### src/rtl/sprite_blitter_pkg.sv
// rtl/sprite_blitter_pkg.sv - shared graphics draw-module definitions
package sprite_blitter_pkg;

    // Draw-module controller states shared by every graphics engine
    typedef enum logic [1:0] {
        IDLE  = 2'd0,
        RUN   = 2'd1,
        DRAIN = 2'd2,
        DONE  = 2'd3
    } draw_state_t;

    localparam int SCREEN_W_DEFAULT  = 320;
    localparam int SCREEN_H_DEFAULT  = 240;
    localparam int TRANSPARENT_COLOR = 0;

endpackage

### src/rtl/sprite_blitter_if.sv
// rtl/sprite_blitter_if.sv - sprite memory read bus and VGA pixel write bus
interface sprite_blitter_if #(
    parameter int ADDR_W  = 15,
    parameter int COORD_W = 10,
    parameter int COLOR_W = 3
);
    logic               mem_rd;
    logic [ADDR_W-1:0]  mem_addr;
    logic [COLOR_W-1:0] mem_data;
    logic [COORD_W-1:0] x;
    logic [COORD_W-1:0] y;
    logic [COLOR_W-1:0] color;
    logic               write_en;

    modport master (
        output mem_rd, mem_addr, x, y, color, write_en,
        input  mem_data
    );

    modport slave (
        input  mem_rd, mem_addr, x, y, color, write_en,
        output mem_data
    );
endinterface

### src/rtl/sprite_blit_datapath.sv
// rtl/sprite_blit_datapath.sv - scan counters, address arithmetic, pixel pipeline
module sprite_blit_datapath #(
    parameter int SPRITE_W    = 32,
    parameter int SPRITE_H    = 32,
    parameter int FRAME_W     = 5,
    parameter int ADDR_W      = 15,
    parameter int COORD_W     = 10,
    parameter int COLOR_W     = 3,
    parameter int SCREEN_W    = 320,
    parameter int SCREEN_H    = 240,
    parameter int TRANSPARENT = 0
) (
    input  logic               clk,
    input  logic               reset_n,
    input  logic               load,
    input  logic               run,
    input  logic [COORD_W-1:0] x_pos,
    input  logic [COORD_W-1:0] y_pos,
    input  logic [FRAME_W-1:0] frame_sel,
    input  logic               flip_x,
    input  logic               flip_y,
    output logic               last,
    sprite_blitter_if.master   bus
);
    localparam int CW = $clog2(SPRITE_W);
    localparam int RW = $clog2(SPRITE_H);

    logic [CW-1:0]      col_q, col_d;
    logic [RW-1:0]      row_q, row_d;
    logic [COORD_W-1:0] x_lat_q, x_lat_d, y_lat_q, y_lat_d;
    logic [FRAME_W-1:0] frame_q, frame_d;
    logic               flip_x_q, flip_x_d, flip_y_q, flip_y_d;
    logic               pix_valid_q, pix_valid_d;
    logic               in_bounds_q, in_bounds_d;
    logic [COORD_W-1:0] x_q, x_d, y_q, y_d;

    logic [CW-1:0]      scol;
    logic [RW-1:0]      srow;
    logic [COORD_W:0]   px_sum, py_sum;

    // One extra bit so off-screen pixels are clipped instead of wrapping
    assign px_sum = {1'b0, x_lat_q} + (COORD_W+1)'(col_q);
    assign py_sum = {1'b0, y_lat_q} + (COORD_W+1)'(row_q);
    assign scol   = flip_x_q ? (CW'(SPRITE_W - 1) - col_q) : col_q;
    assign srow   = flip_y_q ? (RW'(SPRITE_H - 1) - row_q) : row_q;
    assign last   = run && (col_q == CW'(SPRITE_W - 1)) && (row_q == RW'(SPRITE_H - 1));

    assign bus.mem_rd   = run;
    assign bus.mem_addr = run ? (ADDR_W'(frame_q) * ADDR_W'(SPRITE_W * SPRITE_H)
                                 + ADDR_W'(srow) * ADDR_W'(SPRITE_W)
                                 + ADDR_W'(scol)) : '0;

    // Pixel stage lines up with mem_data, which returns one cycle after the read
    assign bus.x        = x_q;
    assign bus.y        = y_q;
    assign bus.color    = pix_valid_q ? bus.mem_data : '0;
    assign bus.write_en = pix_valid_q && in_bounds_q && (bus.mem_data != COLOR_W'(TRANSPARENT));

    // Latch draw parameters on accept, step the row-major scan while running
    always_comb begin
        col_d       = col_q;
        row_d       = row_q;
        x_lat_d     = x_lat_q;
        y_lat_d     = y_lat_q;
        frame_d     = frame_q;
        flip_x_d    = flip_x_q;
        flip_y_d    = flip_y_q;
        pix_valid_d = run;
        in_bounds_d = (px_sum < (COORD_W+1)'(SCREEN_W)) && (py_sum < (COORD_W+1)'(SCREEN_H));
        x_d         = run ? px_sum[COORD_W-1:0] : x_q;
        y_d         = run ? py_sum[COORD_W-1:0] : y_q;
        if (load) begin
            col_d    = '0;
            row_d    = '0;
            x_lat_d  = x_pos;
            y_lat_d  = y_pos;
            frame_d  = frame_sel;
            flip_x_d = flip_x;
            flip_y_d = flip_y;
        end else if (run) begin
            if (col_q == CW'(SPRITE_W - 1)) begin
                col_d = '0;
                row_d = row_q + RW'(1);
            end else begin
                col_d = col_q + CW'(1);
            end
        end
    end

    // Datapath registers, cleared asynchronously so outputs drop at once on reset
    always_ff @(posedge clk or negedge reset_n) begin
        if (!reset_n) begin
            col_q       <= '0;
            row_q       <= '0;
            x_lat_q     <= '0;
            y_lat_q     <= '0;
            frame_q     <= '0;
            flip_x_q    <= 1'b0;
            flip_y_q    <= 1'b0;
            pix_valid_q <= 1'b0;
            in_bounds_q <= 1'b0;
            x_q         <= '0;
            y_q         <= '0;
        end else begin
            col_q       <= col_d;
            row_q       <= row_d;
            x_lat_q     <= x_lat_d;
            y_lat_q     <= y_lat_d;
            frame_q     <= frame_d;
            flip_x_q    <= flip_x_d;
            flip_y_q    <= flip_y_d;
            pix_valid_q <= pix_valid_d;
            in_bounds_q <= in_bounds_d;
            x_q         <= x_d;
            y_q         <= y_d;
        end
    end
endmodule

### src/rtl/sprite_blitter.sv
// rtl/sprite_blitter.sv - sprite blitter top: controller FSM plus datapath
module sprite_blitter
    import sprite_blitter_pkg::*;
#(
    parameter int SPRITE_W    = 32,
    parameter int SPRITE_H    = 32,
    parameter int NUM_FRAMES  = 24,
    parameter int COORD_W     = 10,
    parameter int COLOR_W     = 3,
    parameter int SCREEN_W    = SCREEN_W_DEFAULT,
    parameter int SCREEN_H    = SCREEN_H_DEFAULT,
    parameter int TRANSPARENT = TRANSPARENT_COLOR,
    localparam int FRAME_W    = $clog2(NUM_FRAMES),
    localparam int ADDR_W     = $clog2(NUM_FRAMES * SPRITE_W * SPRITE_H)
) (
    input  logic               clk,
    input  logic               reset_n,
    input  logic               start,
    input  logic [COORD_W-1:0] x_pos,
    input  logic [COORD_W-1:0] y_pos,
    input  logic [FRAME_W-1:0] frame_sel,
    input  logic               flip_x,
    input  logic               flip_y,
    output logic               mem_rd,
    output logic [ADDR_W-1:0]  mem_addr,
    input  logic [COLOR_W-1:0] mem_data,
    output logic [COORD_W-1:0] x,
    output logic [COORD_W-1:0] y,
    output logic [COLOR_W-1:0] color,
    output logic               writeEn,
    output logic               busy,
    output logic               done,
    output logic               err
);
    draw_state_t state_q, state_d;
    logic        err_q, err_d;
    logic        accept, last, frame_ok;

    sprite_blitter_if #(.ADDR_W(ADDR_W), .COORD_W(COORD_W), .COLOR_W(COLOR_W)) pix_bus ();

    assign pix_bus.mem_data = mem_data;
    assign mem_rd   = pix_bus.mem_rd;
    assign mem_addr = pix_bus.mem_addr;
    assign x        = pix_bus.x;
    assign y        = pix_bus.y;
    assign color    = pix_bus.color;
    assign writeEn  = pix_bus.write_en;

    assign frame_ok = {1'b0, frame_sel} < (FRAME_W+1)'(NUM_FRAMES);
    assign busy     = (state_q == RUN) || (state_q == DRAIN);
    assign done     = (state_q == DONE);
    assign err      = err_q;

    // Next state: accept only valid requests in IDLE, flag out-of-range frames
    always_comb begin
        state_d = state_q;
        err_d   = 1'b0;
        accept  = 1'b0;
        case (state_q)
            IDLE: begin
                if (start) begin
                    if (frame_ok) begin
                        accept  = 1'b1;
                        state_d = RUN;
                    end else begin
                        err_d = 1'b1;
                    end
                end
            end
            RUN:     if (last) state_d = DRAIN;
            DRAIN:   state_d = DONE;
            DONE:    state_d = IDLE;
            default: state_d = IDLE;
        endcase
    end

    // Controller state register
    always_ff @(posedge clk or negedge reset_n) begin
        if (!reset_n) begin
            state_q <= IDLE;
            err_q   <= 1'b0;
        end else begin
            state_q <= state_d;
            err_q   <= err_d;
        end
    end

    sprite_blit_datapath #(
        .SPRITE_W   (SPRITE_W),
        .SPRITE_H   (SPRITE_H),
        .FRAME_W    (FRAME_W),
        .ADDR_W     (ADDR_W),
        .COORD_W    (COORD_W),
        .COLOR_W    (COLOR_W),
        .SCREEN_W   (SCREEN_W),
        .SCREEN_H   (SCREEN_H),
        .TRANSPARENT(TRANSPARENT)
    ) u_datapath (
        .clk      (clk),
        .reset_n  (reset_n),
        .load     (accept),
        .run      (state_q == RUN),
        .x_pos    (x_pos),
        .y_pos    (y_pos),
        .frame_sel(frame_sel),
        .flip_x   (flip_x),
        .flip_y   (flip_y),
        .last     (last),
        .bus      (pix_bus.master)
    );
endmodule

### config.mk
export PLATFORM = asap7
export DESIGN_NAME = sprite_blitter
export DESIGN_NICKNAME = d
export VERILOG_FILES = /design/src/rtl/sprite_blitter_pkg.sv /design/src/rtl/sprite_blitter_if.sv /design/src/rtl/sprite_blit_datapath.sv /design/src/rtl/sprite_blitter.sv
export SDC_FILE = /design/constraint.sdc
export NUM_CORES = 1
export LEC_CHECK = 0
export BUFFER_PORTS_ARGS = -buffer_cell BUFx2_ASAP7_75t_R
export CAP_MARGIN = 20
export CORE_ASPECT_RATIO = 1.75
export CORE_MARGIN = 1
export CORE_UTILIZATION = 50
export CORNER = TC
export DETAILED_ROUTE_END_ITERATION = 8
export PLACE_DENSITY = 0.74
export SLEW_MARGIN = 5
export SYNTH_ARGS = -nofsm -noshare
export SYNTH_HDL_FRONTEND = slang
export SYNTH_SLANG_ARGS = --single-unit
### constraint.sdc
# times in ps, capacitances in fF
create_clock -name clk -period 656 [get_ports clk]
set_input_delay 65.6 -clock clk [delete_from_list [all_inputs] [get_ports clk]]
set_output_delay 65.6 -clock clk [all_outputs]
set_load 0.5 [all_outputs]
After elaboration in Yosys (flattened, before gate mapping)
Index checks and enable logic that the tools add are counted.

Output and inout port bits: 43. Register bits after elaboration: 62. Word-level logic and storage cells: 64. Input bits: 33.

Reduce and logical (&&, ||, !) cells: 12. Magnitude comparators: 3. Equality and inequality tests: 8. Muxes and demuxes: 20. Add/subtract/negate cells: 8.

Operators by type and width (number): 5-bit two-way mux (8); 10-bit by 5-bit adder with 11-bit output (2); 15-bit by 10-bit adder with 15-bit output (1); 15-bit by 5-bit adder with 15-bit output (1); 15-bit two-way mux (1); 11-bit by 8-bit < comparator with 1-bit output, second input constant (1); 11-bit by 9-bit < comparator with 1-bit output, second input constant (1); 5-bit by 1-bit adder with 5-bit output, second input constant (2); 5-bit == test, second input constant (2); 5-bit subtractor, first input constant (2); 2-bit one-hot mux with 4 select lines (1); 1-bit two-way mux (6); 2-bit two-way mux (3); 2-bit inequality test, second input constant (3); 1-bit logical AND (5); 5-bit < comparator, second input constant (1); 2-bit == test, second input constant (2); 2-bit nonzero test (2); 3-bit two-way mux (1); 3-bit AND reduction (1); 3-bit nonzero test (1); 2-bit by 1-bit == test with 1-bit output, second input constant (1); 2-bit logical NOT (1); 2-bit AND reduction (1); 1-bit logical OR (1).

Logic depth before layout (Yosys ltp)
Gate-level depths: netlist (run 1).

Depth in word-level cells: 6. Depth in mapped cells: 9. Depth with buffers taken out: 9.

By module
From an unflattened synthesis (run 1), not the netlist that was laid out.

Cells, all modules: 365. Area, all modules: 52.401 um2.

Modules (own cells, without submodules): sprite_blit_datapath (sequential area each 22.366 um2, times used 1, area each 49.849 um2, cells each 346); sprite_blitter (sequential area each 1.137 um2, times used 1, area each 2.552 um2, cells each 19).

Worst setup path before layout (run 1)
OpenSTA, ideal clock, no wires.

Kind: register -> register. From: reg u_datapath.col_q[0]. To: reg u_datapath.x_q[9] (netlist: u_datapath.bus.x[9]). Stages on the path, launching flop included: 10. Setup slack: 295.4 ps. Clock period less this slack: 360.6 ps. Library setup time: 19.3 ps. Arrival: 341.3 ps. Required time: 636.7 ps. Buffers on the path: 0. Cells stage by stage: DFFASRHQNx1 > OR2x2 > INVx1 > FAx1 > MAJx2 > MAJx2 > AO21x1 > OR4x1 > XOR2x2 > AO21x1.

Word-level cells in the longest chain between the ends: 1.

RTL lines: start, declared (RTL line sprite_blit_datapath.sv:28) `logic [CW-1:0] col_q, col_d;`; start signal, assigned (RTL line sprite_blit_datapath.sv:105) `col_q <= col_d;`; 10-bit by 5-bit adder with 11-bit output (RTL line sprite_blit_datapath.sv:42) `assign px_sum = {1'b0, x_lat_q} + (COORD_W+1)'(col_q);`; end signal, assigned (RTL line sprite_blit_datapath.sv:102) `x_q <= '0;`; end signal, assigned (RTL line sprite_blit_datapath.sv:114) `x_q <= x_d;`; end, declared (RTL line sprite_blit_datapath.sv:35) `logic [COORD_W-1:0] x_q, x_d, y_q, y_d;`.

Every way passes these cells. A chain may end at the register's enable or synchronous reset.

Worst setup path in the final report (run 1)
From: reg state_q[0]. To: out mem_rd.

Word-level cells in the longest chain between the ends: 1.

RTL lines: start, declared (RTL line sprite_blitter.sv:35) `draw_state_t state_q, state_d;`; start signal, assigned (RTL line sprite_blitter.sv:83) `state_q <= state_d;`; 2-bit by 1-bit == test with 1-bit output (RTL line sprite_blitter.sv:102) `.run (state_q == RUN),`; end, declared (RTL line sprite_blitter.sv:24) `output logic mem_rd,`.

Every way passes these cells.

==> results of run 1 <==
[cell usage in the layout (no fill, tap or decap), types with 14 or more instances in the layout]
master / count
BUFx2: 77
DFFASRHQNx1: 62
TIEHIx1: 62
AO21x1: 45
INVx1: 38
NOR2x1: 29
AND3x1: 23
AND2x2: 22
XOR2x2: 18
NAND2x1: 14
OA21x2: 14
[final cells by class]
cell class                 instances  share of cell area [%]
tie                               62                    4.30
tap                               98                    4.53
clock inverter                     2                   0.231
multi-input combinational        235                    39.4
clock buffer                      14                    2.61
timing repair buffer              78                    9.08
sequential                        62                    37.2
inverter                          38                    2.63
[metal layers]
layer / share of wire [%] / wire, µm
M6: 0 / 0
M2: 31 / 300
M5: 5.8 / 56
M3: 57 / 550
M7: 0 / 0
M4: 6.8 / 66
[stage by stage]
step / hold slack (ps) / power [mW] / util (%) / cells
after floorplan: 44.4 / 0.499 / - / 422
after global placement: 70.4 / 0.558 / 60.4 / 573
after detailed placement: 70.5 / 0.563 / 60.4 / 573
after CTS: 20.9 / 0.648 / 62.2 / 589
after global routing: 17.8 / 0.669 / 62.2 / 589
final: 22.2 / 0.645 / 62.2 / 589
[worst max-delay path: cells and delay by family (launching register included)]
| family | cells | cell delay, ps |
|---|---|---|
| buffers and inverters | 3 | 207 |
| flip-flops | 1 | 80 |
| AND/OR/NAND/NOR | 1 | 21 |
[kinds of logic after synthesis]
| group | share of synthesized area [%] |
|---|---|
| other | 0.0841 |
| AOI/OAI and AO/OA | 16.5 |
| DFF | 45.2 |
| xor gates and xnor gates | 9.55 |
| and+or+nand+nor | 19.4 |
| adders and majority gates | 2.30 |
| buffers and inverters | 6.98 |
[sequential cells by signal, indices dropped and copies added (netlist names)]
signal,count
u_datapath.in_bounds_q,1
u_datapath.x_lat_q,10
err,1
u_datapath.flip_y_q,1
u_datapath.pix_valid_q,1
u_datapath.flip_x_q,1
u_datapath.bus.x,10
u_datapath.col_q,5
u_datapath.frame_q,5
u_datapath.bus.y,10
u_datapath.y_lat_q,10
u_datapath.row_q,5
state_q,2
[how the worst min path moves through the flow]
| stage | startpoint | endpoint | slack (ps) |
|---|---|---|---|
| 2_1_floorplan | reset_n | err | 44 |
| 3_3_place_gp | u_datapath.bus.x[7] | u_datapath.bus.x[7] | 70 |
| 3_5_place_dp | u_datapath.bus.x[7] | u_datapath.bus.x[7] | 70 |
| 4_1_cts | y_pos[2] | u_datapath.y_lat_q[2] | 21 |
| 5_1_grt | x_pos[5] | u_datapath.x_lat_q[5] | 18 |
| 6_report | y_pos[2] | u_datapath.y_lat_q[2] | 22 |
[power groups by stage]
stage	clock network, mW	registers (mW)	logic [mW]
CTS	0.0870	0.234	0.327
detailed placement	0	0.237	0.325
floorplan	0	0.213	0.285
global placement	0	0.236	0.322
finish	0.0860	0.234	0.325
global route	0.0907	0.238	0.340
==> summary.md, run 1 <==
| Metric | Value |
|---|---|
| Status | `completed` |
| Hold depth | `2` |
| Leak | `between 40 and 50 nW` |
| Grt M3 use | `18.5%` |
| Worst r2r src | `state_q[0]` |
| Fillers | `about 600` |
| Via density | `approximately 5.9` |
| FMAX | `about 2.3 GHz` |
| Die height | `~15 µm` |
| Post-CTS sizing | `0` |
| CP Max Fanout | `24` |
| Synthesized flop and latch total | `62` |
| Combinational power share | `roughly half` |
| Routed WL | `972 µm` |
| Area contributors post-synth | `DFFASRHQNx1, AO21x1, XOR2x2, NOR2x1, XNOR2x2` |
| CP cell instances | `INVx1, NAND2x1, INVx1, BUFx2` |
| Switching power | `between 200 and 250 µW` |
| Slew headroom | `between 30 and 40%` |
| Placed instance area | `between 60 and 70 µm²` |
| Setup TNS | `0 ps` |
| Post-CTS Setup Inserts | `0` |
| Final Max Slew Viols | `0` |
| Reg2Reg Depth | `7` |
| Crit Reg-Reg Endpoint | `u_datapath.row_q[3]` |
| Core ar. | `101 µm²` |
| DP HPWL | `between 700 and 800 µm` |
| M2 Track Usage GR | `about 14%` |
| CTS clock-pin slew for the worst setup and hold paths | `approximately 21 ps` |
| # nets final | `521` |
| Netlist cell types | `33` |
| Kind of capture point of the worst setup path | `primary output` |
| Synth top area share | `between 40% and 50%` |
| Post-Syn Area | `52.0 µm²` |
| CTS Sinks | `62` |
| Antenna violation net count after detailed routing | `0` |
| CP Class | `reg2out` |
| CP Launch Point | `state_q[0]` |
| Largest net degree at the start of global routing | `63` |
| Final instance area | `~63 µm²` |
| Synth top cells by count | `DFFASRHQNx1, AO21x1, INVx1` |
| Hold Crit Class | `in2reg` |
| Layout cell share with drive strength beyond 1 | `a little under two fifths` |
| DRC | `0` |
| Io pins | `76` |
| Hold_buf cts | `0` |
| Peak VDD IR | `0.00214 V` |
| CP arrival | `approximately 370 ps` |
| H-tree levels | `3` |
| Max Cap Viol | `0` |
| Cell area power density | `~10000 nW/µm²` |
| Area Growth Syn to Fin | `21.3%` |
| Synth async-reset ratio | `100%` |
| Cell taking the most area after synthesis | `DFFASRHQNx1` |
| Ant diodes | `0` |
| Most Crowded Layer GR | `M3` |
| Worst EP required | `between 500 and 600 ps` |
| Grt M4 use | `around 2.5%` |
| Critical Path Most Common Cell | `INVx1` |
| Drt pass-1 iters | `3` |
| Sw frac | `between 30 and 40%` |
| Clk_skew | `between 3 and 4 ps` |
| Routed WL per cell | `1.65 µm` |
| Final hold vios | `0` |
| Crit start category | `flop` |
| End of the critical path | `mem_rd` |
| CP peak stage delay | `99 ps` |
| PortBufs | `between 70 and 80` |
| First-pass GRT wire length | `about 1600 µm` |
| TritonCTS clock tree | `built` |
| Number of global-route vias before repair | `about 3500` |
| Die footprint | `approximately 150 µm²` |
| Synth warnings | `1` |
| R2r setup slk | `around 270 ps` |
| Worst setup margin | `217 ps` |
| RSZ-0062 raised after global routing | `no` |
| Min Tclk post-route | `between 400 and 500 ps` |
| Multi-input gate area | `approximately 25 µm²` |
| GP Congestion | `approximately 0.55` |
| Detailed-route via count | `roughly 3500` |
| Final period util | `~67%` |
| Setup violations, final | `0` |
| GRT Resource Usage Total | `8.16%` |
| Mapped Cells | `~360` |
| Predominant post-synthesis flop cell | `DFFASRHQNx1` |
| Clk Latency, worst-skew pair | `roughly 60 ps` |
| Least-Margin Pin Slew | `around 210 ps` |
| 1st-iter DRT viols | `between 40 and 50` |
| Pint | `413 µW` |
| Root Buffer | `BUFx4` |
| CTS max path bufs | `2` |
| # rows | `49` |
| Most instantiated library cell after synthesis | `DFFASRHQNx1` |
| CTS Buf Count | `9` |
| Register area share after synthesis | `between 40% and 50%` |
| DP Worst Slack | `approximately 280 ps` |
| FF/Latch Area | `23.5 µm²` |
| Avg Inst Size Synth | `0.144 µm²` |
| Initial Utilization | `51.3%` |
| Grt total ovfl | `0` |
| Slowest-stage cell, CP | `INVx1` |
| Clk pwr share | `a little over an eighth` |
| Sequential share of power | `a little over a third` |
| Die width | `9.71 µm` |
Power figures use the tool's default switching activity.
==> run 2: changes to the inputs <==
- PLACE_DENSITY: 0.74 -> 0.77
- clock period: 656 -> 380 ps (I/O delays scaled with it)
==> run 2 against run 1 <==
Effect of this change: total power rose by 77%; non-clock buffer count is 38 higher; first-iteration DRC count rose by 20%; worst setup slack worse by 200 ps; via count increased by 6.2%; critical path depth grew 5; die area stayed put.
==> summary.md, run 2 (synthesized netlist as in run 1, its figures left out) <==
| Metric | Value |
|---|---|
| Status | `completed` |
| Fillers | `between 500 and 600` |
| CP arrival | `between 400 and 500 ps` |
| H-tree levels | `3` |
| Peak VDD IR | `around 0.0036 V` |
| Clk pwr share | `between 10% and 20%` |
| Commonest non-fill, non-tap cell in the layout | `BUFx2` |
| First-pass GRT wire length | `about 1600 µm` |
| CP bufs+invs | `1` |
| Final period util | `between 90 and 100%` |
| Layout cell share with drive strength beyond 1 | `slightly above 40%` |
| CP Class | `reg2reg` |
| FF/Latch Area | `between 20 and 25 µm²` |
| CP peak stage delay | `about 67 ps` |
| Cell area power density | `about 17000 nW/µm²` |
| Worst EP required | `424 ps` |
| Slowest-stage cell, CP | `DFFASRHQNx1` |
| GP Congestion | `~0.54` |
| Placed instance area | `62.4 µm²` |
| Final hold vios | `0` |
| Least-Margin Pin Slew | `between 200 and 250 ps` |
| Routed WL per cell | `around 1.6 µm` |
| Min Tclk post-route | `around 370 ps` |
| Switching power | `roughly 400 µW` |
| RSZ-0062 raised after global routing | `no` |
| Clk Latency, worst-skew pair | `just over 60 ps` |
| Grt total ovfl | `0` |
| # rows | `between 40 and 50` |
| Area Growth Syn to Fin | `27.1%` |
| Number of global-route vias before repair | `approximately 3600` |
| Crit path max-delay family | `adder cells` |
| FMAX | `about 2.7 GHz` |
| Final instance area | `around 66 µm²` |
| DRC | `0` |
| M4 WL | `about 70 µm` |
| Multi-input gate area | `~25 µm²` |
| Crit start category | `flop` |
| Most frequent cells in the layout | `BUFx2, DFFASRHQNx1, TIEHIx1, AO21x1, INVx1` |
| CP Max Fanout | `5` |
| Clk_skew | `3.71 ps` |
| PortBufs | `75` |
| Die height | `15.5 µm` |
| Ant diodes | `0` |
| Drt pass-1 iters | `3` |
| CP cell instances | `OR2x2, INVx1, FAx1, MAJx2, MAJx2, AO21x1, OR4x1, XOR2x2, AO21x1` |
| CTS max path bufs | `2` |
| Max Cap Viol | `0` |
| Detailed-route via count | `between 3000 and 4000` |
| CTS Buf Count | `9` |
| Leak | `between 40 and 50 nW` |
| Antenna violation net count after detailed routing | `0` |
| DP HPWL | `~750 µm` |
| Pint | `around 740 µW` |
| Wire length on M2 | `between 300 and 400 µm` |
| Die width | `about 9.7 µm` |
| Kind of capture point of the worst setup path | `flop` |
| 1st-iter DRT viols | `53` |
| Final Max Slew Viols | `0` |
| Routed WL | `between 1000 and 1500 µm` |
| # nets final | `roughly 560` |
| CTS clock-pin slew for the worst setup and hold paths | `roughly 20 ps` |
| Die footprint | `around 150 µm²` |
| M3 WL | `between 500 and 600 µm` |
| Hold Crit Class | `in2reg` |
| Setup TNS | `0 ps` |
| Via density | `between 5 and 6` |
| Slew headroom | `35.1%` |
| Setup violations, final | `0` |
| Initial Utilization | `approximately 51%` |
| Io pins | `76` |
| Sequential share of power | `between 30% and 40%` |
| Largest net degree at the start of global routing | `63` |
| GRT Resource Usage Total | `8.46%` |
| Core ar. | `101 µm²` |
| Root Buffer | `BUFx4` |
| Sw frac | `a little over a third` |
| TritonCTS clock tree | `built` |
| Combinational power share | `53.3%` |
| CTS Sinks | `between 60 and 70` |
[run 2: timing repair]
action | 4_1_cts | 5_1_grt
endpoints found under the hold margin | 21 | 1
setup endpoints to repair | 0 | 2
hold buffers | 21 | 1
setup buffers | 0 | 4
resized for setup | 0 | 1
[run 2: layer usage]
| metal | vias up | share of wire [%] | GRT usage, % |
|---|---|---|---|
| M1 | 1437 | - | - |
| M2 | 2022 | 31 | 14.9 |
| M3 | 202 | 56 | 19.4 |
| M4 | 59 | 7.0 | 2.51 |
| M5 | 0 | 5.6 | 4.04 |
| M6 | 0 | 0 | 0 |
| M7 | - | 0 | 0 |
[run 2: path summary, 6_finish.rpt]
| kind | from | end | slack (ps) | depth (start not counted) |
|---|---|---|---|---|
| max | u_datapath.x_lat_q[0] | u_datapath.bus.x[9] | 14 | 9 |
| min | frame_sel[4] | u_datapath.frame_q[4] | 5 | 2 |
| max reg2reg | u_datapath.x_lat_q[0] | u_datapath.bus.x[9] | 14 | 9 |
| min reg2reg | u_datapath.bus.x[7] | u_datapath.bus.x[7] | 70 | 2 |
| max in group asynchronous | reset_n | u_datapath.bus.x[9] | 310 | 2 |
| min in group asynchronous | reset_n | u_datapath.frame_q[0] | 12 | 2 |
[run 2: through the flow]
stage | setup WS, ps | power (mW) | hold slack, ps | utilization [%] | cells
2_1_floorplan | 19.4 | 0.861 | 16.8 | - | 422
4_1_cts | 2.29 | 1.14 | 1.28 | 64.7 | 620
3_3_place_gp | 22.3 | 0.979 | 62.6 | 61.5 | 585
5_1_grt | 4.60 | 1.19 | 2.14 | 65.2 | 625
6_report | 14.1 | 1.14 | 4.91 | 65.2 | 625
3_5_place_dp | 11.5 | 0.988 | 62.8 | 61.5 | 585
[run 2: power by group through the flow]
stage | Combinational [mW] | Sequential [mW] | Clock (mW)
5_1_grt | 0.638 | 0.393 | 0.153
2_1_floorplan | 0.493 | 0.369 | 0
6_report | 0.608 | 0.387 | 0.146
4_1_cts | 0.599 | 0.390 | 0.147
3_3_place_gp | 0.587 | 0.393 | 0
3_5_place_dp | 0.593 | 0.395 | 0
[run 2: layout make-up]
cell class / count / area share [%]
clock buffer: 14 / 2.60
inverter: 38 / 2.51
multi-input combinational: 235 / 37.6
sequential: 62 / 35.5
tap: 98 / 4.32
tie: 62 / 4.10
timing repair buffer: 116 / 13.3
[run 2: worst register-to-register path, stage by stage (launching register included)]
cell and delay (ps):
DFFASRHQNx1 67, OR2x2 34, INVx1 15, FAx1 27, MAJx2 36, MAJx2 30, AO21x1 36, OR4x1 48
XOR2x2 36, AO21x1 19
==> run 3: changes to the inputs <==
- SYNTH_HIERARCHICAL: default -> 1
- SYNTH_MINIMUM_KEEP_SIZE: default -> 0
==> run 3 against run 2 <==
Effect of this change: hold slack gained 5.2 ps; cell count shrank 0.80%; worst setup slack gained 5.3 ps; die area grew 0.59%; critical path type is now reg2out; highest routed layer unchanged; synthesized cell count grew 1.1%; routed wire length shrank 6.6%; clock power is essentially flat; register-to-register slack gained 21 ps; first-iteration DRC count grew 49%; global-route usage shrank 0.47 points; count of clock-buffer cells in the layout is the same.
==> summary.md, run 3 <==
| Metric | Value |
|---|---|
| Status | `completed` |
| 1st-iter DRT viols | `79` |
| CTS max path bufs | `2` |
| Netlist cell types | `32` |
| CTS Sinks | `just over 60` |
| CP arrival | `between 300 and 400 ps` |
| H-tree levels | `3` |
| Root Buffer | `BUFx4` |
| Post-CTS Setup Inserts | `0` |
| Final Util | `between 60% and 70%` |
| Synth async-reset ratio | `100%` |
| Routed WL per cell | `around 1.5 µm` |
| Register area share after synthesis | `between 40% and 50%` |
| Final hold vios | `0` |
| Drt pass-1 iters | `4` |
| Worst EP required | `342 ps` |
| Post-CTS sizing | `0` |
| Crit start category | `flop` |
| # nets final | `552` |
| First-pass GRT wire length | `1580 µm` |
| Leak | `44.2 nW` |
| Detailed-route via count | `between 3000 and 4000` |
| Routed WL | `about 940 µm` |
| Initial Utilization | `just over 50%` |
| Synth top cells by count | `DFFASRHQNx1, AND2x2, AO21x1` |
| TritonCTS clock tree | `built` |
| Kind of capture point of the worst setup path | `primary output` |
| Most instantiated library cell after synthesis | `DFFASRHQNx1` |
| Min Tclk post-route | `about 360 ps` |
| Hold depth | `3` |
| Setup TNS | `0 ps` |
| Largest net degree at the start of global routing | `63` |
| DP HPWL | `just over 700 µm` |
| Io pins | `76` |
| FMAX | `2.77 GHz` |
| DP Worst Slack | `approximately 42 ps` |
| Least-Margin Pin Slew | `about 190 ps` |
| GP Congestion | `between 0.5 and 0.6` |
| # rows | `49` |
| Mapped Cells | `365` |
| Grt total ovfl | `0` |
| Reg2Reg Depth | `7` |
| DRC | `0` |
| Layout cell share with drive strength beyond 1 | `between 40 and 50%` |
| Commonest non-fill, non-tap cell in the layout | `BUFx2` |
| Max Cap Viol | `0` |
| Hold Crit Class | `in2reg` |
| Final period util | `a little over nine tenths` |
| Synth top area share | `between 40% and 50%` |
| PortBufs | `75` |
| Ant diodes | `0` |
| Placed instance area | `62.4 µm²` |
| Number of global-route vias before repair | `3624` |
| Cell area power density | `13000 nW/µm²` |
| Antenna violation net count after detailed routing | `0` |
| Post-Syn Area | `about 52 µm²` |
| Area contributors post-synth | `DFFASRHQNx1, AND2x2, AO21x1, NOR2x1, XOR2x2` |
| Core ar. | `around 100 µm²` |
| Die width | `9.74 µm` |
| CP Class | `reg2out` |
| Final Max Slew Viols | `0` |
| Area Growth Syn to Fin | `25.1%` |
| Die height | `15.5 µm` |
| CP Max Fanout | `36` |
| Final hold slack | `between 10 and 15 ps` |
| Peak VDD IR | `~0.0029 V` |
| GRT Resource Usage Total | `under 10%` |
| RSZ-0062 raised after global routing | `no` |
| Clk Latency, worst-skew pair | `62 ps` |
| CTS clock-pin slew for the worst setup and hold paths | `between 20 and 25 ps` |
| Synthesized flop and latch total | `62` |
| Slew headroom | `40.0%` |
| Predominant post-synthesis flop cell | `DFFASRHQNx1` |
| Setup violations, final | `0` |
| CTS Buf Count | `9` |
| Final instance area | `approximately 66 µm²` |
| Avg Inst Size Synth | `0.144 µm²` |
| Clk_skew | `~3.8 ps` |
| Most frequent cells in the layout | `BUFx2, DFFASRHQNx1, TIEHIx1, AND2x2, AO21x1` |
| R2r setup slk | `~35 ps` |
| Synth warnings | `33` |
| Worst setup margin | `19.4 ps` |
| Via density | `5.90` |
| Die footprint | `151 µm²` |
| Cell taking the most area after synthesis | `DFFASRHQNx1` |
==> run 3: cell types whose count changed in the layout (fill, tap and decap cells not counted), moves of 3 or more <==
cell	change
OA21x2	-3
INVx1	+3
AND3x1	-15
AOI21x1	+4
AO21x1	-3
BUFx3	-8
AND4x1	+3
NOR2x1	+5
INVx3	+3
OR3x1	-7
AND2x2	+21
XNOR2x2	+3
==> run 3: final cells by class <==
cell class,instances,area (µm²)
Inverter,43,1.92
Fill cell,563,35.9
Tie cell,62,2.71
Timing Repair Buffer,103,7.64
Sequential cell,62,23.5
Multi-Input combinational cell,236,25.1
Tap cell,98,2.86
Clock buffer,14,1.65
Clock inverter,2,0.146
==> run 3: worst paths after layout <==
path	startpoint	to
max reg2reg	state_q[0]	u_datapath/row_q[4]
min	frame_sel[0]	u_datapath/frame_q[0]
max	state_q[0]	mem_addr[11]
min reg2reg	u_datapath/frame_q[1]	u_datapath/frame_q[1]
max in group asynchronous	reset_n	u_datapath/x_lat_q[4]
min in group asynchronous	reset_n	u_datapath/y_lat_q[7]
==> run 3: cells by family (layout without fill, tap and decap cells) <==
| logic type | count (synthesis) | after routing | share of synthesized area [%] |
|---|---|---|---|
| flip-flops | 62 | 62 | 44.9 |
| AND/OR/NAND/NOR | 120 | 120 | 20.6 |
| XOR/XNOR | 34 | 34 | 10.4 |
| AO/OA/AOI/OAI | 75 | 75 | 15.0 |
| adder cells (fa/ha/maj) | 7 | 7 | 2.03 |
| other | 2 | 62 | 0.167 |
| buffers and inverters | 65 | 162 | 7.01 |
==> run 3: metal layers <==
layer / part of all wire, % / routed length [µm] / track usage (%) / up-vias
M7: 0 / 0 / 0 / -
M3: 52 / 492 / 17.1 / 189
M5: 4.7 / 44 / 3.47 / 0
M6: 0 / 0 / 0 / 0
M1: - / - / - / 1402
M2: 33 / 314 / 15.2 / 2021
M4: 9.2 / 86 / 3.16 / 45
==> run 3: timing repair <==
item	4_1_cts	5_1_grt
hold endpoints to repair	17	1
hold buffers	17	2
endpoints found under the setup margin	0	0
==> run 3: metrics by stage <==
step / std cells / total power, mW
after floorplan: 425 / 0.620
after global placement: 585 / 0.704
after detailed placement: 585 / 0.708
after CTS: 618 / 0.858
after global routing: 620 / 0.884
final: 620 / 0.852
==> run 3: worst max-delay path, stage by stage (launching register included) <==
cell         delay, ps
DFFASRHQNx1         86
INVx3               19
AND2x4              34
BUFx3               62
AND2x2              36
BUFx2               18
==> run 3: power by group <==
part           internal (mW)  switching (mW)
clock                 0.0802          0.0682
combinational          0.251           0.147
sequential             0.249          0.0566
total                  0.580           0.272
